### src/rtl/clk_tick_monitor.sv
// Divided-clock consumer: synchronizes a slow clock, emits one-cycle ticks,
// measures the period and flags fast/stalled clocks. Optional: CLK_MON_GLITCH_FILTER_EN.
module clk_tick_monitor #(
  parameter int CNT_W       = 20,
  parameter int PERIOD_MIN  = 523264,
  parameter int PERIOD_MAX  = 525312,
  parameter int SYNC_STAGES = 2
) (
  input  logic             clk100mhz,
  input  logic             rst_n,
  input  logic             slow_clk_in,
  input  logic             clr_fault,
  output logic             tick,
  output logic [CNT_W-1:0] period,
  output logic             period_valid,
  output logic             fault,
  output logic [1:0]       fault_code,
  output logic [1:0]       state
);

  typedef enum logic [1:0] {
    S_IDLE  = 2'b00,
    S_ACQ   = 2'b01,
    S_LOCK  = 2'b10,
    S_FAULT = 2'b11
  } state_t;

  localparam logic [1:0]       C_NONE = 2'b00;
  localparam logic [1:0]       C_FAST = 2'b01;
  localparam logic [1:0]       C_SLOW = 2'b10;
  localparam logic [CNT_W:0]   MIN_W  = (CNT_W+1)'(PERIOD_MIN);
  localparam logic [CNT_W:0]   MAX_W  = (CNT_W+1)'(PERIOD_MAX);
  localparam logic [CNT_W-1:0] TMO    = CNT_W'(PERIOD_MAX);

  logic [SYNC_STAGES-1:0] sync_q;
  logic                   sync_s;
  logic                   acc;

  state_t           state_q, state_d;
  logic [CNT_W-1:0] cnt_q, cnt_d;
  logic [CNT_W-1:0] period_q, period_d;
  logic             pvalid_q, pvalid_d;
  logic [1:0]       code_q, code_d;
  logic             tick_q;
  logic [CNT_W:0]   meas;
  logic [CNT_W-1:0] meas_sat;
  logic             timeout;

  always_ff @(posedge clk100mhz) begin
    if (!rst_n) sync_q <= '0;
    else        sync_q <= {sync_q[SYNC_STAGES-2:0], slow_clk_in};
  end

  assign sync_s = sync_q[SYNC_STAGES-1];

`ifdef CLK_MON_GLITCH_FILTER_EN
  // Count consecutive high samples; accept once the third high sample arrives.
  logic [1:0] hcnt_q;

  always_ff @(posedge clk100mhz) begin
    if (!rst_n)              hcnt_q <= '0;
    else if (!sync_s)        hcnt_q <= '0;
    else if (hcnt_q != 2'd3) hcnt_q <= hcnt_q + 2'd1;
  end

  assign acc = sync_s && (hcnt_q == 2'd2);
`else
  logic prev_q;

  always_ff @(posedge clk100mhz) begin
    if (!rst_n) prev_q <= 1'b0;
    else        prev_q <= sync_s;
  end

  assign acc = sync_s && !prev_q;
`endif

  // Extra bit so a saturated counter in FAULT cannot wrap the measurement.
  assign meas     = {1'b0, cnt_q} + (CNT_W+1)'(1);
  assign meas_sat = meas[CNT_W] ? '1 : meas[CNT_W-1:0];
  assign timeout  = (cnt_q == TMO);

  always_comb begin
    state_d  = state_q;
    code_d   = code_q;
    period_d = period_q;
    pvalid_d = pvalid_q;
    cnt_d    = (cnt_q == '1) ? cnt_q : cnt_q + CNT_W'(1);
    if (acc) cnt_d = '0;

    case (state_q)
      S_IDLE: begin
        if (acc) begin
          state_d = S_ACQ;
        end else if (timeout) begin
          state_d = S_FAULT;
          code_d  = C_SLOW;
        end
      end
      S_ACQ, S_LOCK: begin
        // An edge wins over a coincident timeout; it then measures PERIOD_MAX+1.
        if (acc) begin
          period_d = meas_sat;
          pvalid_d = 1'b1;
          if (meas < MIN_W) begin
            state_d = S_FAULT;
            code_d  = C_FAST;
          end else if (meas > MAX_W) begin
            state_d = S_FAULT;
            code_d  = C_SLOW;
          end else begin
            state_d = S_LOCK;
          end
        end else if (timeout) begin
          state_d = S_FAULT;
          code_d  = C_SLOW;
        end
      end
      S_FAULT: begin
        if (clr_fault) begin
          state_d = S_IDLE;
          code_d  = C_NONE;
          cnt_d   = '0;
        end else if (acc) begin
          period_d = meas_sat;
          pvalid_d = 1'b1;
        end
      end
      default: state_d = S_IDLE;
    endcase
  end

  always_ff @(posedge clk100mhz) begin
    if (!rst_n) begin
      state_q  <= S_IDLE;
      cnt_q    <= '0;
      period_q <= '0;
      pvalid_q <= 1'b0;
      code_q   <= C_NONE;
      tick_q   <= 1'b0;
    end else begin
      state_q  <= state_d;
      cnt_q    <= cnt_d;
      period_q <= period_d;
      pvalid_q <= pvalid_d;
      code_q   <= code_d;
      tick_q   <= acc;
    end
  end

  assign tick         = tick_q;
  assign period       = period_q;
  assign period_valid = pvalid_q;
  assign fault_code   = code_q;
  assign state        = state_q;
  assign fault        = (state_q == S_FAULT);

endmodule

### config.mk
export PLATFORM = asap7
export DESIGN_NAME = clk_tick_monitor
export DESIGN_NICKNAME = d
export VERILOG_FILES = /design/src/rtl/clk_tick_monitor.sv
export SDC_FILE = /design/constraint.sdc
export NUM_CORES = 1
export LEC_CHECK = 0
export ABC_CLOCK_PERIOD_IN_PS = 510
export BUFFER_PORTS_ARGS = -buffer_cell BUFx3_ASAP7_75t_R
export CELL_PAD_IN_SITES_DETAIL_PLACEMENT = 0
export CELL_PAD_IN_SITES_GLOBAL_PLACEMENT = 1
export CORE_MARGIN = 2.5
export CORE_UTILIZATION = 30
export CORNER = BC
export DETAILED_ROUTE_END_ITERATION = 8
export PLACE_DENSITY = 0.6
export SYNTH_ARGS = -nofsm -noshare
export SYNTH_HDL_FRONTEND = slang
export SYNTH_SLANG_ARGS = --single-unit
### constraint.sdc
# times in ps, capacitances in fF
create_clock -name clk100mhz -period 510 [get_ports clk100mhz]
set_input_delay 76.5 -clock clk100mhz [delete_from_list [all_inputs] [get_ports clk100mhz]]
set_output_delay 76.5 -clock clk100mhz [all_outputs]
set_load 1 [all_outputs]
# [Word-level counts from Yosys, hierarchy flattened]
# Cells that the tools add are included.
[totals] reg_bits=49 inputBits=4 output_inout_bits=27 word_cells=52
[op_classes] add_sub_neg=2 order_cmp=2 eq_ne=9 mux=24 n_reduce_logical=7
[op_table] operator="20-bit two-way mux" count=7
[op_table] operator="20-bit == test (second input constant)" count=2
[op_table] operator="20-bit one-hot mux with 2 select lines" count=1
[op_table] operator="20-bit by 1-bit adder with 21-bit output (second input constant)" count=1
[op_table] operator="21-bit by 20-bit greater-than comparator with 1-bit output (second input constant)" count=1
[op_table] operator="21-bit by 19-bit < comparator with 1-bit output (second input constant)" count=1
[op_table] operator="20-bit by 1-bit adder with 20-bit output (second input constant)" count=1
[op_table] operator="2-bit two-way mux" count=9
[op_table] operator="2-bit one-hot mux with 3 select lines" count=2
[op_table] operator="2-bit != test (second input constant)" count=3
[op_table] operator="2-bit == test (second input constant)" count=2
[op_table] operator="1-bit two-way mux" count=4
[op_table] operator="4-bit != test (second input constant)" count=1
[op_table] operator="3-bit AND reduction" count=1
[op_table] operator="2-bit by 1-bit == test with 1-bit output (second input constant)" count=1
[op_table] operator="2-bit zero test" count=1
[op_table] operator="1-bit one-hot mux with 2 select lines" count=1
[op_table] operator="2-bit AND reduction" count=1
[op_table] operator="2-bit nonzero test" count=1
[op_table] operator="2-bit OR reduction" count=1
[op_table] operator="1-bit logical AND" count=1
[op_table] operator="1-bit zero test" count=1

# [Depth between registers and ports, before layout]
# Gate-level depths: netlist of run 1.
[logic_depth] word_depth=6 mapped_depth=11 depth_no_buf=8

# [Worst setup path after synthesis of run 1]
# Ideal clock, no wire load.
[synth_path] path_type="register to register" start="register cnt_q[0]" end="register state_q[0], in the netlist state[0]" setup_ps=15.2 t_arrival_ps=260.6 t_required_ps=494.8 slack_ps=234.2 stages_incl_launch_ff=10 synth_period_minus_slack_ps=275.8 cell_sequence="DFFHQNx1 OR4x2 BUFx6f OR4x1 XOR2x2 AO211x2 AO211x2 AO211x2 OA21x2 OA211x2"
[synth_via] elab_chain_cells=6 elab_cells_between_ends=10
[synth_lines] item="from (decl)" line_no="40" source="logic [CNT_W-1:0] cnt_q, cnt_d;"
[synth_lines] item="from (signal assigned)" line_no="143" source="cnt_q <= cnt_d;"
[synth_lines] item="20-bit by 1-bit adder with 21-bit output" line_no="79" source="assign meas = {1'b0, cnt_q} + (CNT_W+1)'(1);"
[synth_lines] item="21-bit by 20-bit greater-than comparator with 1-bit output" line_no="108" source="end else if (meas > MAX_W) begin"
[synth_lines] item="1-bit two-way mux" line_no="108"
[synth_lines] item="1-bit two-way mux" line_no="105" source="if (meas < MIN_W) begin"
[synth_lines] item="2-bit two-way mux" line_no="102" source="if (acc) begin"
[synth_lines] item="2-bit one-hot mux with 3 select lines *" line_no="91" source="case (state_q)"
[synth_lines] item="to (signal assigned)" line_no="142" source="state_q <= state_d;"
[synth_lines] item="to (decl)" line_no="39" source="state_t state_q, state_d;"
# Every way passes the cells marked *; elsewhere a longest branch is shown, timed or not.
# A chain may end at the register's enable or synchronous reset.

# [Worst setup path after layout of run 1]
# Same ends and word-level chain as after synthesis.

==> results of run 1 <==
## per-layer routing
layer	vias up	GRT usage, %	wire length, microns
M4	29	1.16	36
M1	1035	-	-
M5	0	1.08	22
M6	0	0	0
M3	76	6.98	372
M2	1391	7.90	330
M7	-	0	0
## layout make-up
class / instances / area [sq um]
Timing Repair Buffer: 30 / 2.62
Fill cell: 626 / 78.7
Sequential cell: 49 / 14.3
Multi-Input combinational cell: 192 / 20.5
Inverter: 35 / 1.55
Clock buffer: 8 / 0.729
Tap cell: 80 / 2.33
## report_power, final
group	total, mW	internal [mW]	switching, mW
Sequential	0.151	0.148	0.00276
Combinational	0.0221	0.0112	0.0109
Clock	0.0765	0.0312	0.0453
Total	0.249	0.190	0.0589
## sequential cells by signal (all words and copies together), names as in the netlist
name,flops
sync_q,2
state,2
fault_code,2
period,20
tick,1
cnt_q,20
prev_q,1
period_valid,1
## stage by stage
stage / std cells / worst slack [ps]
finish: 394 / 186
floorplan: 295 / 234
detailed placement: 386 / 183
global route: 394 / 179
CTS: 394 / 186
global placement: 386 / 189
## Yosys cell counts, types with 7 or more instances
library cell	count	area, sq um
DFFHQNx1_ASAP7_75t_R	49	14.3
OR3x1_ASAP7_75t_R	16	1.40
NAND2x1_ASAP7_75t_R	24	2.10
OAI21x1_ASAP7_75t_R	7	0.816
AO21x1_ASAP7_75t_R	14	1.22
OR4x1_ASAP7_75t_R	9	0.919
BUFx2_ASAP7_75t_R	11	0.802
AND2x2_ASAP7_75t_R	18	1.57
AND3x1_ASAP7_75t_R	7	0.612
OA211x2_ASAP7_75t_R	20	2.33
OR2x2_ASAP7_75t_R	16	1.40
OA21x2_ASAP7_75t_R	17	1.74
NOR2x1_ASAP7_75t_R	8	0.700
INVx1_ASAP7_75t_R	34	1.49
## worst reg2reg max path, delay by kind of cell, from the launching register on
family	cells	stage delay (ps)
DFF	1	53
AOI/OAI and AO/OA	5	109
and+or+nand+nor	3	155
## kinds of logic (layout without fill, tap and decap cells)
logic type	after synthesis	count (layout)
buf+inv	54	73
compound gates	69	69
flops	49	49
simple gates	114	114
xor+xnor	9	9
## layout by cell type (no fill, tap or decap), types with 4 or more instances in the layout
| master | count |
|---|---|
| AND3x1_ASAP7_75t_R | 7 |
| OR2x2_ASAP7_75t_R | 16 |
| AO211x2_ASAP7_75t_R | 4 |
| AO21x1_ASAP7_75t_R | 14 |
| XNOR2x2_ASAP7_75t_R | 4 |
| OAI21x1_ASAP7_75t_R | 7 |
| XOR2x2_ASAP7_75t_R | 5 |
| AND2x2_ASAP7_75t_R | 18 |
| OA21x2_ASAP7_75t_R | 17 |
| NOR2x1_ASAP7_75t_R | 8 |
| OA211x2_ASAP7_75t_R | 20 |
| NAND2x1_ASAP7_75t_R | 24 |
| NOR3x1_ASAP7_75t_R | 4 |
| BUFx3_ASAP7_75t_R | 30 |
| OR3x1_ASAP7_75t_R | 16 |
| INVx1_ASAP7_75t_R | 34 |
| BUFx4_ASAP7_75t_R | 5 |
| OR4x1_ASAP7_75t_R | 9 |
| DFFHQNx1_ASAP7_75t_R | 49 |
## worst paths after layout
kind | start | to | slack (ps)
worst max register to register | cnt_q[0] | state[0] | 186
worst min-delay path | sync_q[0] | sync_q[1] | 33
worst max-delay path | cnt_q[0] | state[0] | 186
worst min register to register | sync_q[0] | sync_q[1] | 33
==> impl_metrics.prom, run 1 <==
# TYPE chip_impl_metric gauge
chip_impl_metric{name="clock-sinks",unit=""} 49
chip_impl_metric{name="placer_congestion",unit=""} 0.522
chip_impl_metric{name="post_synth_xor_area_fraction",unit="%"} 3.80
chip_impl_info{name="combinational_family_with_the_most_area_after_synthesis",value="simple AND/OR/NAND/NOR gates"} 1
chip_impl_metric{name="final_design_instance_area_without_fill",unit="sq um"} 42.0
chip_impl_metric{name="reg2regPathDepth",unit=""} 8
chip_impl_metric{name="post_cts_resized",unit=""} 0
chip_impl_metric{name="ys_seq_elements",unit=""} 49
chip_impl_info{name="critical_path.most_common_cell",value="AO211x2_ASAP7_75t_R"} 1
chip_impl_metric{name="rows",unit=""} 40
chip_impl_metric{name="antenna_cells",unit=""} 0
chip_impl_metric{name="async_set_or_reset_flop_fraction_in_the_synthesized_netlist",unit="%"} 0
chip_impl_metric{name="final_min_period_over_clock_period",unit="%"} 63.4
chip_impl_info{name="slowest_stage_cell_cp",value="OR4x2_ASAP7_75t_R"} 1
chip_impl_info{name="unrepaired_setup_endpoints_after_global_routing",value="false"} 1
chip_impl_metric{name="tightestPinTransition",unit="ps"} 121
chip_impl_metric{name="area_delta_synth_final",unit="%"} 10.6
chip_impl_info{name="worst_hold_path_type",value="flop to flop"} 1
chip_impl_metric{name="synthSimpleGateAreaFrac",unit="%"} 28.2
chip_impl_metric{name="cellLeakagePower",unit="nW"} 28.7
chip_impl_metric{name="fp.dieArea",unit="sq um"} 264
chip_impl_metric{name="setup_tns",unit="ps"} 0
chip_impl_metric{name="power.density",unit="nW/um^2"} 5940
chip_impl_metric{name="vias",unit=""} 2531
chip_impl_metric{name="core-area",unit="sq um"} 121
chip_impl_metric{name="routed_wl",unit="microns"} 761
chip_impl_metric{name="cts_max_path_buffers",unit=""} 2
chip_impl_info{name="critical_path.startpoint_type",value="flop"} 1
chip_impl_metric{name="min_delay_path_depth",unit=""} 1
chip_impl_info{name="worstSetupPathType",value="flop to flop"} 1
chip_impl_metric{name="clk_transition_reported_paths",unit="ps"} 20
chip_impl_info{name="synthFlopType",value="DFFHQNx1_ASAP7_75t_R"} 1
chip_impl_metric{name="postRouteAntennaNets",unit=""} 0
chip_impl_metric{name="overflow",unit=""} 0
chip_impl_metric{name="route.detailed.vias_per_inst",unit=""} 6.42
chip_impl_metric{name="maximum_number_of_pins_on_one_net_before_global_route_repair",unit=""} 29
chip_impl_metric{name="hold_slack",unit="ps"} 33.4
chip_impl_metric{name="power.ir.vdd_worst",unit="uV"} 1900
chip_impl_info{name="status",value="complete, no violations"} 1
chip_impl_info{name="tritoncts_clock_tree",value="done"} 1
chip_impl_metric{name="dp_hpwl",unit="microns"} 564
chip_impl_info{name="clk_root_buffer_cell",value="BUFx4_ASAP7_75t_R"} 1
chip_impl_metric{name="drive_above_1_share",unit="%"} 42.0
chip_impl_metric{name="worst_path_fanout_max",unit=""} 25
chip_impl_metric{name="cts_buffers",unit=""} 5
chip_impl_metric{name="path_depth",unit=""} 8
chip_impl_metric{name="dieWidth",unit="microns"} 16.3
chip_impl_metric{name="drt_first_pass_iters",unit=""} 4
chip_impl_metric{name="netlist_area",unit="sq um"} 38.0
chip_impl_metric{name="post_synth.cell_area_avg",unit="sq um"} 0.129
chip_impl_metric{name="port_buf_inserts",unit=""} 30
chip_impl_metric{name="first_global_vias",unit=""} 2329
chip_impl_metric{name="post-route-drc-count",unit=""} 0
chip_impl_metric{name="final_util",unit="%"} 34.8
chip_impl_metric{name="grt_pass1_wl",unit="microns"} 1210
chip_impl_metric{name="synth_sequential_area_ratio",unit="%"} 37.6
chip_impl_metric{name="max_freq",unit="GHz"} 3.09
chip_impl_metric{name="postCtsSetupRepairBufs",unit=""} 0
chip_impl_metric{name="fin_crit",unit="ps"} 324
chip_impl_metric{name="holdBufCountCts",unit=""} 0
chip_impl_metric{name="gr-usage-all-layers",unit="%"} 3.53
chip_impl_metric{name="die_height",unit="microns"} 16.3
chip_impl_metric{name="critPathRequiredTime",unit="ps"} 547
chip_impl_metric{name="synthesis.nets",unit=""} 299
chip_impl_metric{name="drt_first_iter_violations",unit=""} 31
chip_impl_metric{name="ys_warn_count",unit=""} 1
chip_impl_metric{name="report.power.total",unit="mW"} 0.249
chip_impl_metric{name="drv.max_cap_violation_count",unit=""} 0
chip_impl_metric{name="detail_route.wl_per_cell",unit="microns"} 1.93
chip_impl_metric{name="cp_num_buf_inv",unit=""} 0
chip_impl_info{name="cp-end-kind",value="flop"} 1
chip_impl_metric{name="final_max_slew_viol_count",unit=""} 0
chip_impl_metric{name="synth_adder_area_share",unit="%"} 0
chip_impl_info{name="crit_family",value="simple AND/OR/NAND/NOR gates"} 1
chip_impl_metric{name="worst_skew_pair.late_latency",unit="ps"} 44
chip_impl_metric{name="timing.clock.skew",unit="ps"} 3.10
chip_impl_metric{name="pin_count",unit=""} 31
chip_impl_metric{name="htree_num_levels",unit=""} 2
chip_impl_metric{name="yosysUniqueCellTypes",unit=""} 33
chip_impl_metric{name="maxSlewHeadroom",unit="%"} 62.3
chip_impl_info{name="critical_path.cell_chain",value="OR4x2 -> OR4x1 -> NOR2x2 -> AO211x2 -> AO211x2 -> AO211x2 -> OA21x2 -> OA211x2"} 1
chip_impl_metric{name="initial_cell_density_of_the_core",unit="%"} 31.5
chip_impl_metric{name="crit_path_max_incr_delay",unit="ps"} 57
chip_impl_metric{name="endpoints_failing_hold",unit=""} 0
chip_impl_metric{name="critical_path_arrival",unit="ps"} 360
chip_impl_metric{name="finalNetCount",unit=""} 317
chip_impl_metric{name="setup_viol",unit=""} 0
chip_impl_metric{name="synth_compound_area_share",unit="%"} 22.0
chip_impl_metric{name="placed_cell_area",unit="sq um"} 41.3
chip_impl_metric{name="syn_inst",unit=""} 295
Note: power is estimated with default switching activity, not from simulation.
==> inputs of run 2 (changes only) <==
- ABC_CLOCK_PERIOD_IN_PS: 510 -> 280
- PLACE_DENSITY: 0.6 -> 0.62
- clock period: 510 -> 280 ps (I/O delays scaled with it)
==> run 2 against run 1 <==
Net effect: clock skew up 0.18 ps; largest cell class unchanged; critical endpoint is now fault_code[0]; final cell count up 5.6%; sequential share of layout area down 1.5 points; via count up 4.0%; largest power group unchanged; first-iteration DRC count up 32%; combinational power up 97%; die area unchanged; total power up 83%.
==> impl_metrics.prom, run 2 (synthesis results as in run 1) <==
# TYPE chip_impl_metric gauge
chip_impl_metric{name="cp_num_buf_inv",unit=""} 1
chip_impl_metric{name="holdBufCountCts",unit=""} 0
chip_impl_metric{name="power.density",unit="nW/um^2"} 10400
chip_impl_info{name="layout_common_cells",value="52 x BUFx3_ASAP7_75t_R, 48 x DFFHQNx1_ASAP7_75t_R, 34 x INVx1_ASAP7_75t_R"} 1
chip_impl_info{name="critical_path.startpoint_type",value="flop"} 1
chip_impl_metric{name="clock-sinks",unit=""} 49
chip_impl_metric{name="max_freq",unit="GHz"} 3.67
chip_impl_metric{name="die_height",unit="microns"} 16.3
chip_impl_metric{name="area_delta_synth_final",unit="%"} 15.7
chip_impl_info{name="critical_path.cell_chain",value="OR4x2 -> BUFx3 -> OA31x2 -> OR3x1 -> OR4x1 -> OA31x2 -> AO221x1 -> AO21x1 -> OAI21x1"} 1
chip_impl_metric{name="dp_hpwl",unit="microns"} 596
chip_impl_metric{name="initial_cell_density_of_the_core",unit="%"} 31.5
chip_impl_metric{name="final_min_period_over_clock_period",unit="%"} 97.3
chip_impl_metric{name="cts_buffers",unit=""} 5
chip_impl_metric{name="final_util",unit="%"} 36.4
chip_impl_metric{name="antenna_cells",unit=""} 0
chip_impl_metric{name="drt_first_pass_iters",unit=""} 4
chip_impl_metric{name="grt_pass1_wl",unit="microns"} 1240
chip_impl_info{name="unrepaired_setup_endpoints_after_global_routing",value="false"} 1
chip_impl_info{name="slowest_stage_cell_cp",value="DFFHQNx2_ASAP7_75t_R"} 1
chip_impl_metric{name="postRouteAntennaNets",unit=""} 0
chip_impl_metric{name="postCtsSetupRepairBufs",unit=""} 0
chip_impl_metric{name="tightestPinTransition",unit="ps"} 106
chip_impl_info{name="reg2reg_to",value="fault_code[0]"} 1
chip_impl_metric{name="maxSlewHeadroom",unit="%"} 66.9
chip_impl_metric{name="r2r_setup_slack",unit="ps"} 8
chip_impl_info{name="critical_path.most_common_cell",value="OA31x2_ASAP7_75t_R"} 1
chip_impl_metric{name="min_delay_path_depth",unit=""} 2
chip_impl_metric{name="first_global_vias",unit=""} 2359
chip_impl_metric{name="gr-usage-all-layers",unit="%"} 3.64
chip_impl_metric{name="detail_route.wl_per_cell",unit="microns"} 1.92
chip_impl_metric{name="cts_max_path_buffers",unit=""} 2
chip_impl_metric{name="crit_path_max_incr_delay",unit="ps"} 51
chip_impl_metric{name="final_design_instance_area_without_fill",unit="sq um"} 44.0
chip_impl_metric{name="overflow",unit=""} 0
chip_impl_metric{name="vias",unit=""} 2631
chip_impl_info{name="worstSetupPathType",value="flop to flop"} 1
chip_impl_metric{name="rows",unit=""} 40
chip_impl_metric{name="finalNetCount",unit=""} 339
chip_impl_metric{name="worst_path_fanout_max",unit=""} 8
chip_impl_metric{name="drv.max_cap_violation_count",unit=""} 0
chip_impl_metric{name="number_of_fill_cells_in_the_layout",unit=""} 602
chip_impl_info{name="cp-end-kind",value="flop"} 1
chip_impl_info{name="timing.hold.worst.start",value="slow_clk_in"} 1
chip_impl_metric{name="placed_cell_area",unit="sq um"} 43.2
chip_impl_metric{name="maximum_number_of_pins_on_one_net_before_global_route_repair",unit=""} 29
chip_impl_metric{name="reg2regPathDepth",unit=""} 9
chip_impl_metric{name="clk_transition_reported_paths",unit="ps"} 20
chip_impl_info{name="critical_path.reg2reg.startpoint",value="cnt_q[1]"} 1
chip_impl_metric{name="timing.clock.skew",unit="ps"} 3.29
chip_impl_metric{name="dieWidth",unit="microns"} 16.3
chip_impl_metric{name="drive_above_1_share",unit="%"} 46.1
chip_impl_metric{name="final_max_slew_viol_count",unit=""} 0
chip_impl_info{name="crit_family",value="compound AO/OA/AOI/OAI gates"} 1
chip_impl_metric{name="critical_path_arrival",unit="ps"} 308
chip_impl_metric{name="htree_num_levels",unit=""} 2
chip_impl_metric{name="pin_count",unit=""} 31
chip_impl_metric{name="post_cts_resized",unit=""} 0
chip_impl_info{name="mostFrequentLayoutCell",value="BUFx3_ASAP7_75t_R"} 1
chip_impl_metric{name="post-route-drc-count",unit=""} 0
chip_impl_metric{name="core-area",unit="sq um"} 121
chip_impl_metric{name="cellLeakagePower",unit="nW"} 31.9
chip_impl_info{name="tritoncts_clock_tree",value="done"} 1
chip_impl_info{name="status",value="complete, no violations"} 1
chip_impl_metric{name="endpoints_failing_hold",unit=""} 0
chip_impl_metric{name="worst_skew_pair.late_latency",unit="ps"} 44
chip_impl_info{name="clk_root_buffer_cell",value="BUFx4_ASAP7_75t_R"} 1
chip_impl_info{name="whs_endpoint",value="sync_q[0]"} 1
chip_impl_metric{name="routed_wl",unit="microns"} 798
chip_impl_metric{name="setup_tns",unit="ps"} 0
chip_impl_metric{name="fin_crit",unit="ps"} 272
chip_impl_metric{name="placer_congestion",unit=""} 0.598
chip_impl_metric{name="setup_viol",unit=""} 0
chip_impl_metric{name="critPathRequiredTime",unit="ps"} 316
chip_impl_info{name="worst_hold_path_type",value="input port to flop"} 1
chip_impl_metric{name="route.detailed.vias_per_inst",unit=""} 6.32
chip_impl_metric{name="fp.dieArea",unit="sq um"} 264
chip_impl_metric{name="drt_first_iter_violations",unit=""} 41
chip_impl_metric{name="port_buf_inserts",unit=""} 30
chip_impl_metric{name="power.ir.vdd_worst",unit="uV"} 4120
==> run 2: cell types whose count changed in the layout (fill, tap and decap cells not counted) <==
cell                  before  now
BUFx3_ASAP7_75t_R         30   52
DFFHQNx2_ASAP7_75t_R       0    1
DFFHQNx1_ASAP7_75t_R      49   48
==> run 2: how the worst max path moves through the flow <==
stage                         from            end  slack, ps  cells after the start
after floorplan           cnt_q[0]       state[0]          4                      9
after global placement    cnt_q[1]       state[0]          9                      9
after detailed placement  cnt_q[1]  fault_code[0]          6                      9
after CTS                 cnt_q[1]  fault_code[0]          8                      9
after global routing      cnt_q[1]  fault_code[0]        0.2                      9
final                     cnt_q[1]  fault_code[0]          8                      9
==> run 2: cell type report <==
cell class / instances / area [sq um] / share of cell area [%]
Clock buffer: 8 / 0.729 / 1.66
Multi-Input combinational cell: 192 / 20.5 / 46.6
Sequential cell: 49 / 14.3 / 32.5
Tap cell: 80 / 2.33 / 5.31
Timing Repair Buffer: 52 / 4.55 / 10.3
Inverter: 35 / 1.55 / 3.52
==> run 2: metal layers <==
metal / share of wire, % / track usage [%] / wire length (microns) / vias to the layer above
M2: 43 / 8.31 / 347 / 1408
M3: 46 / 6.90 / 367 / 121
M6: 0 / 0 / 0 / 0
M7: 0 / 0 / 0 / -
M4: 6.8 / 1.33 / 54 / 23
M5: 3.5 / 1.16 / 28 / 0
M1: - / - / - / 1079
==> run 2: report_power, final <==
group	internal [mW]	leakage, nW	switching [mW]	total (mW)
logic	0.0218	23.3	0.0218	0.0436
clock network	0.0567	0.511	0.0824	0.139
registers	0.270	8.10	0.00356	0.273
total	0.348	31.9	0.108	0.456
==> run 2: metrics by stage <==
step                      hold WS [ps]  setup WS, ps  power, mW  std cells
after detailed placement          33.6          5.80      0.328        408
final                             7.70          7.68      0.456        416
after global placement            33.3          8.57      0.328        408
after CTS                         6.87          8.02      0.461        416
after floorplan                   32.8          4.23      0.318        295
after global routing              5.16         0.211      0.470        416
==> inputs of run 3 (changes only) <==
- BUFFER_PORTS_ARGS: -buffer_cell BUFx3_ASAP7_75t_R -> not set
- CORE_UTILIZATION: 30 -> 45
- DONT_BUFFER_PORTS: not set -> 1
- PLACE_DENSITY: 0.62 -> 0.8
==> run 3 against run 2 <==
Net effect: non-clock buffer count is 22 lower; maximum frequency fell by 0.11%; via count shrank 5.4%; final cell count down 8.7%; die area decreased by 24%; worst setup slack got worse by 0.30 ps; first-iteration DRC count decreased by 12%; total power decreased by 1.3%; count of clock-buffer cells in the layout is 2 lower; sequential share of layout area increased by 1.7 points; clock skew grew 0.72 ps.
==> impl_metrics.prom, run 3 (synthesis results as in run 1) <==
# TYPE chip_impl_metric gauge
chip_impl_info{name="status",value="complete, no violations"} 1
chip_impl_metric{name="sw_frac_of_total",unit="%"} 24.4
chip_impl_metric{name="crit_path_max_incr_delay",unit="ps"} 52
chip_impl_info{name="crit_start",value="cnt_q[1]"} 1
chip_impl_metric{name="area_delta_synth_final",unit="%"} 9.98
chip_impl_metric{name="dieWidth",unit="microns"} 14.2
chip_impl_metric{name="route.detailed.vias_per_inst",unit=""} 6.55
chip_impl_metric{name="port_buf_inserts",unit=""} 0
chip_impl_metric{name="share_seq_of_total_power",unit="%"} 60.9
chip_impl_metric{name="placedCellCount",unit=""} 367
chip_impl_info{name="critical_path.cell_chain",value="OR4x2 -> BUFx6f -> OR3x1 -> OA22x2 -> OR4x1 -> AO211x2 -> AO221x1 -> AO21x1 -> OAI21x1"} 1
chip_impl_metric{name="tightestPinTransition",unit="ps"} 103
chip_impl_metric{name="final_max_slew_viol_count",unit=""} 0
chip_impl_metric{name="routed_wl",unit="microns"} 733
chip_impl_metric{name="drt_first_iter_violations",unit=""} 36
chip_impl_metric{name="combPwrFrac",unit="%"} 7.7
chip_impl_metric{name="critical_path_arrival",unit="ps"} 305
chip_impl_metric{name="worst_skew_pair.late_latency",unit="ps"} 42
chip_impl_metric{name="post-route-drc-count",unit=""} 0
chip_impl_metric{name="internal-power",unit="mW"} 0.340
chip_impl_metric{name="number_of_fill_cells_in_the_layout",unit=""} 416
chip_impl_metric{name="dp_hpwl",unit="microns"} 555
chip_impl_metric{name="dp_slack",unit="ps"} 5.12
chip_impl_metric{name="cts_max_path_buffers",unit=""} 2
chip_impl_info{name="layout_common_cells",value="49 x DFFHQNx1_ASAP7_75t_R, 34 x INVx1_ASAP7_75t_R, 26 x BUFx3_ASAP7_75t_R"} 1
chip_impl_metric{name="placed_cell_area",unit="sq um"} 40.4
chip_impl_metric{name="gr-usage-all-layers",unit="%"} 4.36
chip_impl_metric{name="cellLeakagePower",unit="nW"} 30.0
chip_impl_metric{name="maxSlewHeadroom",unit="%"} 67.7
chip_impl_metric{name="fin_crit",unit="ps"} 273
chip_impl_metric{name="power.clock.fraction",unit="%"} 31.4
chip_impl_metric{name="antenna_cells",unit=""} 0
chip_impl_metric{name="rows",unit=""} 33
chip_impl_metric{name="cts_buffers",unit=""} 5
chip_impl_metric{name="footprint_of_the_multi_input_gates",unit="sq um"} 20.6
chip_impl_metric{name="final-instance-count-excl-fill",unit=""} 380
chip_impl_info{name="tritoncts_clock_tree",value="done"} 1
chip_impl_metric{name="grt_pass1_wl",unit="microns"} 1140
chip_impl_metric{name="setup_tns",unit="ps"} 0
chip_impl_metric{name="overflow",unit=""} 0
chip_impl_metric{name="setup_viol",unit=""} 0
chip_impl_metric{name="switchingPower",unit="mW"} 0.110
chip_impl_info{name="cp-end-kind",value="flop"} 1
chip_impl_info{name="unrepaired_setup_endpoints_after_global_routing",value="false"} 1
chip_impl_metric{name="m3RoutedLength",unit="microns"} 343
chip_impl_metric{name="timing.clock.skew",unit="ps"} 4.01
chip_impl_info{name="slowest_stage_cell_cp",value="DFFHQNx1_ASAP7_75t_R"} 1
chip_impl_metric{name="htree_num_levels",unit=""} 2
chip_impl_metric{name="endpoints_failing_hold",unit=""} 0
chip_impl_metric{name="worst_path_fanout_max",unit=""} 8
chip_impl_info{name="clk_root_buffer_cell",value="BUFx2_ASAP7_75t_R"} 1
chip_impl_metric{name="clk_transition_reported_paths",unit="ps"} 33
chip_impl_metric{name="vias",unit=""} 2489
chip_impl_metric{name="drv.max_cap_violation_count",unit=""} 0
chip_impl_metric{name="finalWorstSetupSlack",unit="ps"} 7.38
chip_impl_metric{name="fp.dieArea",unit="sq um"} 201
chip_impl_info{name="critical_path.reg2reg.startpoint",value="cnt_q[1]"} 1
chip_impl_metric{name="drive_above_1_share",unit="%"} 42.4
chip_impl_metric{name="die_height",unit="microns"} 14.2
chip_impl_metric{name="power.density",unit="nW/um^2"} 10800
chip_impl_metric{name="pin_count",unit=""} 31
chip_impl_metric{name="clock-sinks",unit=""} 49
chip_impl_metric{name="drt_first_pass_iters",unit=""} 3
chip_impl_metric{name="core-area",unit="sq um"} 81.3
chip_impl_metric{name="final_design_instance_area_without_fill",unit="sq um"} 41.8
chip_impl_info{name="timing.hold.worst.start",value="rst_n"} 1
chip_impl_metric{name="final_util",unit="%"} 51.4
chip_impl_info{name="worst_hold_path_type",value="input port to flop"} 1
chip_impl_metric{name="max_freq",unit="GHz"} 3.67
chip_impl_metric{name="detail_route.wl_per_cell",unit="microns"} 1.93
chip_impl_metric{name="postRouteAntennaNets",unit=""} 0
chip_impl_metric{name="maximum_number_of_pins_on_one_net_before_global_route_repair",unit=""} 29
chip_impl_metric{name="final_min_period_over_clock_period",unit="%"} 97.4
chip_impl_metric{name="critPathRequiredTime",unit="ps"} 313
chip_impl_metric{name="wl_m2",unit="microns"} 298
chip_impl_metric{name="register_area",unit="sq um"} 14.3
chip_impl_info{name="critical_path.startpoint_type",value="flop"} 1
chip_impl_metric{name="placer_congestion",unit=""} 0.538
chip_impl_metric{name="power.ir.vdd_worst",unit="uV"} 3000
chip_impl_info{name="worstSetupPathType",value="flop to flop"} 1
chip_impl_metric{name="initial_cell_density_of_the_core",unit="%"} 46.7
chip_impl_metric{name="finalNetCount",unit=""} 317
chip_impl_metric{name="m4WireLength",unit="microns"} 67
chip_impl_metric{name="first_global_vias",unit=""} 2326
chip_impl_info{name="mostFrequentLayoutCell",value="DFFHQNx1_ASAP7_75t_R"} 1
==> run 3: cell types whose count changed in the layout (fill, tap and decap cells not counted) <==
cell / previous run / this run
BUFx3_ASAP7_75t_R: 52 / 26
NOR3x2_ASAP7_75t_R: 0 / 1
INVx3_ASAP7_75t_R: 0 / 2
DFFHQNx2_ASAP7_75t_R: 1 / 0
NOR3x1_ASAP7_75t_R: 4 / 3
BUFx12_ASAP7_75t_R: 0 / 1
DFFHQNx1_ASAP7_75t_R: 48 / 49
BUFx2_ASAP7_75t_R: 3 / 8
BUFx6f_ASAP7_75t_R: 0 / 1
BUFx4_ASAP7_75t_R: 5 / 0
==> run 3: worst paths after layout <==
path,slack [ps],to,depth (start not counted)
hold / removal,4,prev_q,1
hold reg to reg,35,sync_q[1],1
setup / recovery,7,fault_code[1],9
setup reg to reg,7,fault_code[1],9
==> run 3: final cells by class <==
type                    count  share of cell area, %
repair buffers             30                   6.32
flip-flops and latches     49                   34.2
well taps                  66                   4.61
clock buffers               6                   1.43
clock inverters             2                  0.349
multi-input cells         192                   49.4
inverters                  35                   3.70
==> run 3: timing repair <==
| item | CTS | global route |
|---|---|---|
| hold buffers | 2 | 1 |
| resized for setup | 0 | 3 |
| setup endpoints to repair | 0 | 3 |
| setup buffers | 0 | 2 |
| endpoints found under the hold margin | 2 | 1 |
==> run 3: routing by layer <==
layer / share of wire [%] / up-vias / track usage (%)
M7: 0 / - / 0
M6: 0 / 0 / 0
M5: 3.1 / 0 / 1.28
M4: 9.1 / 24 / 1.85
M3: 47 / 120 / 8.51
M2: 41 / 1311 / 9.55
M1: - / 1034 / -
==> run 3: per-stage QoR <==
stage                     hold WS (ps)  total power [mW]
final                             3.97             0.450
after global routing              1.22             0.464
after CTS                        0.597             0.454
after detailed placement          33.5             0.318
after global placement            33.0             0.318
after floorplan                   32.8             0.318
==> run 3: worst max-delay path, delay by kind of cell (launching register included) <==
family / cells / cell delay, ps
compound gates: 5 / 93
buf+inv: 1 / 19
flops: 1 / 52
simple gates: 3 / 97
==> run 3: power by group through the flow <==
| stage | Sequential [mW] | Combinational (mW) | Clock (mW) |
|---|---|---|---|
| after floorplan | 0.284 | 0.0343 | 0 |
| after global routing | 0.275 | 0.0369 | 0.153 |
| after global placement | 0.284 | 0.0340 | 0 |
| after detailed placement | 0.284 | 0.0340 | 0 |
| after CTS | 0.274 | 0.0349 | 0.145 |
| final | 0.274 | 0.0348 | 0.141 |
